<file path="src/rtl/qu_common.sv">
// Shared lane constants and prefix-length helper for the inter-stage queues.
package qu_common;
  localparam int QU_FETCH_LANES  = 2;
  localparam int QU_DECODE_LANES = 2;
  localparam int QU_MAX_LANES    = 4;
  localparam int QU_LEN_W        = 3;

  // Number of consecutive 1s starting at bit 0.
  function automatic logic [QU_LEN_W-1:0] qu_prefix_len(input logic [QU_MAX_LANES-1:0] mask);
    logic [QU_LEN_W-1:0] n;
    logic                run;
    n   = '0;
    run = 1'b1;
    for (int i = 0; i < QU_MAX_LANES; i++) begin
      run = run & mask[i];
      if (run) n = n + QU_LEN_W'(1);
    end
    return n;
  endfunction
endpackage

</file>
<file path="src/rtl/lane_prefix_count.sv">
// Length of the contiguous run of set bits from bit 0 of a lane mask.
module lane_prefix_count
  import qu_common::*;
#(
  parameter int W = 2
) (
  input  logic [W-1:0]          mask,
  output logic [QU_LEN_W-1:0]   len
);
  logic [QU_MAX_LANES-1:0] mask_ext;

  always_comb begin
    mask_ext         = '0;
    mask_ext[W-1:0]  = mask;
    len              = qu_prefix_len(mask_ext);
  end
endmodule

</file>
<file path="src/rtl/stage_queue.sv">
// Multi-lane first-word-fall-through queue between front-end stages, flushable on branch.
// Optional occupancy statistics enabled by defining QU_STAGE_QUEUE_STATS_EN.
module stage_queue
  import qu_common::*;
#(
  parameter int ENTRY_WIDTH = 64,
  parameter int DEPTH       = 12,
  parameter int WR_LANES    = QU_FETCH_LANES,
  parameter int RD_LANES    = QU_DECODE_LANES
) (
  input  logic                            clk,
  input  logic                            rst,
  input  logic                            flush,
  input  logic [WR_LANES-1:0]             wr_valid,
  input  logic [WR_LANES*ENTRY_WIDTH-1:0] wr_data,
  output logic                            wr_ready,
  output logic [RD_LANES-1:0]             rd_valid,
  output logic [RD_LANES*ENTRY_WIDTH-1:0] rd_data,
  input  logic [RD_LANES-1:0]             rd_take,
  output logic [$clog2(DEPTH+1)-1:0]      count
`ifdef QU_STAGE_QUEUE_STATS_EN
  ,
  output logic [$clog2(DEPTH+1)-1:0]      peak_count,
  output logic [31:0]                     stall_cycles
`endif
);
  localparam int CW = $clog2(DEPTH+1);
  localparam int PW = (DEPTH > 1) ? $clog2(DEPTH) : 1;

  logic [PW-1:0]          head_q, head_d, tail_q, tail_d;
  logic [CW-1:0]          count_q, count_d;
  logic [ENTRY_WIDTH-1:0] mem_q [DEPTH];
  logic [ENTRY_WIDTH-1:0] mem_d [DEPTH];
  logic [QU_LEN_W-1:0]    wr_len, rd_len, n_wr, n_rd;

  // Wrap by subtraction so DEPTH need not be a power of two; k never exceeds DEPTH.
  function automatic logic [PW-1:0] ptr_add(input logic [PW-1:0] p, input int k);
    int s;
    s = int'(p) + k;
    if (s >= DEPTH) s = s - DEPTH;
    return PW'(s);
  endfunction

  lane_prefix_count #(.W(WR_LANES)) u_wr_len (.mask(wr_valid),           .len(wr_len));
  lane_prefix_count #(.W(RD_LANES)) u_rd_len (.mask(rd_take & rd_valid), .len(rd_len));

  // Space check uses registered occupancy only; same-cycle pops do not free room.
  assign wr_ready = (DEPTH - int'(count_q)) >= WR_LANES;
  assign count    = count_q;

  always_comb begin
    rd_valid = '0;
    rd_data  = '0;
    for (int i = 0; i < RD_LANES; i++) begin
      if (int'(count_q) > i) begin
        rd_valid[i]                          = 1'b1;
        rd_data[i*ENTRY_WIDTH +: ENTRY_WIDTH] = mem_q[ptr_add(head_q, i)];
      end
    end
  end

  always_comb begin
    head_d  = head_q;
    tail_d  = tail_q;
    count_d = count_q;
    mem_d   = mem_q;
    n_wr    = '0;
    n_rd    = '0;
    if (flush) begin
      head_d  = '0;
      tail_d  = '0;
      count_d = '0;
    end else begin
      n_wr = wr_ready ? wr_len : '0;
      n_rd = rd_len;
      for (int i = 0; i < WR_LANES; i++)
        if (i < int'(n_wr)) mem_d[ptr_add(tail_q, i)] = wr_data[i*ENTRY_WIDTH +: ENTRY_WIDTH];
      head_d  = ptr_add(head_q, int'(n_rd));
      tail_d  = ptr_add(tail_q, int'(n_wr));
      count_d = CW'(int'(count_q) + int'(n_wr) - int'(n_rd));
    end
  end

  always_ff @(posedge clk) begin
    if (rst) begin
      head_q  <= '0;
      tail_q  <= '0;
      count_q <= '0;
    end else begin
      head_q  <= head_d;
      tail_q  <= tail_d;
      count_q <= count_d;
    end
    mem_q <= mem_d;
  end

`ifdef QU_STAGE_QUEUE_STATS_EN
  logic [CW-1:0] peak_q, peak_d;
  logic [31:0]   stall_q, stall_d;

  always_comb begin
    peak_d  = (count_d > peak_q) ? count_d : peak_q;
    stall_d = stall_q;
    if (|wr_valid && !wr_ready && stall_q != '1) stall_d = stall_q + 32'd1;
  end

  // Flush leaves the statistics alone; only reset clears them.
  always_ff @(posedge clk) begin
    if (rst) begin
      peak_q  <= '0;
      stall_q <= '0;
    end else begin
      peak_q  <= peak_d;
      stall_q <= stall_d;
    end
  end

  assign peak_count   = peak_q;
  assign stall_cycles = stall_q;
`endif

`ifndef SYNTHESIS
  always_ff @(posedge clk) begin
    if (!rst) assert (int'(count_q) <= DEPTH);
  end
`endif
endmodule

</file>
<file path="config.mk">
export PLATFORM = asap7
export DESIGN_NAME = stage_queue
export DESIGN_NICKNAME = d
export VERILOG_FILES = /design/src/rtl/qu_common.sv /design/src/rtl/lane_prefix_count.sv /design/src/rtl/stage_queue.sv
export SDC_FILE = /design/constraint.sdc
export NUM_CORES = 2
export LEC_CHECK = 0
export BUFFER_PORTS_ARGS = -buffer_cell BUFx2_ASAP7_75t_R
export CAP_MARGIN = 30
export CORE_MARGIN = 1
export CORE_UTILIZATION = 25
export CORNER = WC
export CTS_CLUSTER_DIAMETER = 15
export DETAILED_ROUTE_END_ITERATION = 8
export PLACE_DENSITY = 0.5
export SYNTH_ARGS = -nofsm -noshare
export SYNTH_HDL_FRONTEND = slang
export SYNTH_HIERARCHICAL = 1
export SYNTH_MINIMUM_KEEP_SIZE = 0
export SYNTH_SLANG_ARGS = --single-unit
export TNS_END_PERCENT = 1
</file>
<file path="constraint.sdc">
# times in ps, capacitances in fF
create_clock -name clk -period 775 [get_ports clk]
set_clock_uncertainty 15 [all_clocks]
set_input_delay 38.75 -clock clk [delete_from_list [all_inputs] [get_ports clk]]
set_output_delay 38.75 -clock clk [all_outputs]
set_load 1 [all_outputs]
</file>
==> flow_metrics.py <==
metrics = {
    "detailed_routing": {
        "wl_m2_um": 11500,
        "detailroute.via_count": 67400,
        "postRouteWirelength_um": 31100,
        "wl_per_cell_um": 4.50,
        "dr_wl_m3_um": 14600,
        "viasPerCell": 9.75,
        "first_iter_violations": 1586,
        "drc": 0,
        "final_antenna_net_count": 0,
        "dr.pass1.iters": 5,
        "highest_layer": "M6",
        "wl_m4_um": 4060,
    },
    "power": {
        "power_leakage_nw": 10200,
        "p_per_area_nw_per_um2": 5510,
        "irDropWorstVdd_v": 0.00233,
    },
    "worst_hold_path": {
        "hold_depth": 4,
        "hold_class": "in -> reg",
    },
    "clock_network": {
        "clockRootBuffer": "BUFx16f",
        "cts_buffer_depth": 3,
        "cts_made_buffers": 49,
        "clk_pin_slew_ps": 23,
        "clk_latency_ps": 132,
        "numClockSinks": 780,
        "cts_tree": "done",
        "cts.htree.levels": 2,
    },
    "synthesis": {
        "synthAdderAreaFrac": 0.00218,
        "yosys_most_used_dff": "DFFHQNx1",
        "yosysUniqueCellTypes": 39,
        "synthXorXnorAreaFrac": 0.00173,
        "synth.yosys.warnings": 34,
        "yosysSeqAreaShare": 0.304,
        "synth_top_area_share": 0.304,
        "syn_inst": 6055,
        "synth-simple-area-share": 0.138,
        "synth_compound_area_frac": 0.434,
        "synth_common_cells": "DFFHQNx1, BUFx2, INVx1",
        "syn_nets": 6198,
        "ys_ff_latch": 780,
        "synth_area_um2": 748,
        "synth_most_common_cell": "DFFHQNx1",
        "syn_avg_cell_area_um2": 0.124,
        "synth_comb_area_leader": "compound AO/OA/AOI/OAI gates",
        "yosysTopAreaCell": "DFFHQNx1",
        "synthArstFlopShare": 0,
        "synth_area_leaders": "DFFHQNx1, BUFx2, OA211x2",
    },
    "sta": {
        "grt_setup_unrepaired": "true",
        "whs_ps": 16.3,
        "setup_slack_ps": -7.01,
        "slew_headroom": -0.0199,
        "hold_viol": 0,
        "fin_crit_sh": 1.01,
        "fmax_mhz": 1280,
        "setup_viol": 1,
        "period_minus_slack_ps": 782,
        "finalMaxSlewViolations": 16,
        "worst_pin_slew_ps": 326,
    },
    "placed_design": {
        "dp_hpwl_um": 17900,
        "portBuffers": 269,
        "gp_congestion": 0.572,
        "postPlaceCellArea_um2": 743,
    },
    "worst_setup_path": {
        "path_class": "reg -> out",
        "worstRegToRegCells": 13,
        "endpoint_kind": "output pin",
        "crit_slowest_cell": "OA211x2",
        "path_buf_inv": 3,
        "path_delay_family": "compound AO/OA/AOI/OAI gates",
        "crit_arrival_ps": 728,
        "cp.depth": 7,
        "critical_path.max_fanout": 77,
        "start_kind": "flop",
        "worstPathCellList": "BUFx6f > BUFx5 > OA211x2 > AO21x1 > OA22x2 > AND3x1 > BUFx2",
        "max_stage_delay_ps": 138,
        "required_ps": 721,
    },
    "run": {
        "maxCapViolations": 0,
    },
    "floorplan": {
        "rows": 202,
        "start_util": 0.251,
        "dieArea_um2": 3220,
        "fp.coreArea_um2": 2980,
        "pin_count": 270,
        "die-height_um": 56.7,
        "fp.dieW_um": 56.7,
    },
    "outcome": {
        "violations": "slew limit, setup timing",
        "outcome": "complete, but fails checks",
    },
    "global_route": {
        "grt_pass1_wl_um": 41400,
        "grt_overflow": 0,
        "track_usage": 0.110,
        "grt_max_degree": 88,
        "grt_pass1_vias": 55700,
    },
    "cells_and_area": {
        "fin_util": 0.272,
        "drive_above_1_share": 0.378,
        "syn_to_final_growth_pct": 8.31,
        "fill_cells": 13400,
        "nNetsFinal": 6411,
        "diodes": 0,
        "finalInstanceArea_um2": 810,
    },
}
## registers in the layout (all words and copies together), names as in the netlist
register / flops
mem_q: 768
count: 4
head_q: 4
tail_q: 4
## layout make-up
class | count | area [um2] | area share
Clock buffer | 81 | 25.9 | 0.0319
Clock inverter | 8 | 1.30 | 0.00160
Inverter | 580 | 25.6 | 0.0316
Multi-Input combinational cell | 3837 | 431 | 0.531
Sequential cell | 780 | 228 | 0.281
Tap cell | 608 | 17.7 | 0.0219
Tie cell | 2 | 0.0875 | 0.000108
Timing Repair Buffer | 1018 | 81.6 | 0.101
## worst reg2reg max path, delay by kind of cell, from the launching register on
family	cells	stage delay [ps]
buffers and inverters	3	93
adder cells (fa/ha/maj)	3	176
AND/OR/NAND/NOR	5	211
XOR/XNOR	2	109
flip-flops	1	97
## repair_timing
item                                   CTS  global route
gates resized for setup                 15            22
setup buffers                            4             3
pin swaps                                0             2
endpoints found under the hold margin  761             0
hold buffers                           524             0
setup endpoints to repair              119           106
## final timing paths
path                       to        start  slack (ps)
setup / recovery  rd_data[55]    head_q[0]          -7
hold / removal     mem_q[340]  wr_data[20]          16
setup reg to reg     count[3]     count[1]          57
hold reg to reg    mem_q[663]   mem_q[663]          61
## metrics by stage
step | power, mW | setup TNS [ps] | setup WS [ps] | instances
after CTS | 4.46 | -105 | -9.05 | 6911
final | 4.46 | -7.01 | -7.01 | 6914
after global placement | 3.46 | 0 | 58.8 | 6294
after floorplan | 3.10 | 0 | 2.12 | 6055
after global routing | 4.60 | -211 | -42.2 | 6914
after detailed placement | 3.47 | 0 | 57.1 | 6294
## cell families after synthesis
| family | after synthesis |
|---|---|
| other cells | 2 |
| simple gates | 1166 |
| buf+inv | 1436 |
| compound gates | 2655 |
| fa+ha+maj | 8 |
| flops | 780 |
| xor+xnor | 8 |
## placed cells by master, fill, tap and decap left out, types with 158 or more instances in the layout
cell	instances
INVx1	574
AO21x1	363
OA22x2	206
AOI22x1	291
OA211x2	467
OR3x1	163
AO22x1	218
AND3x1	158
BUFx2	877
NAND2x1	561
OAI22x1	355
AO32x1	166
OA21x2	373
DFFHQNx1	778
## routing by layer
metal | track usage | vias up
M1 | - | 22300
M2 | 0.261 | 38400
M3 | 0.222 | 6074
M4 | 0.0329 | 613
M5 | 0.0212 | 2
M6 | 0 | 0
M7 | 0 | -
## power breakdown
part / leakage, nW / internal [mW] / switching, mW
combinational: 7210 / 1.01 / 0.887
sequential: 2360 / 1.40 / 0.201
clock: 584 / 0.585 / 0.375
Note: power is estimated with default switching activity, not from simulation.
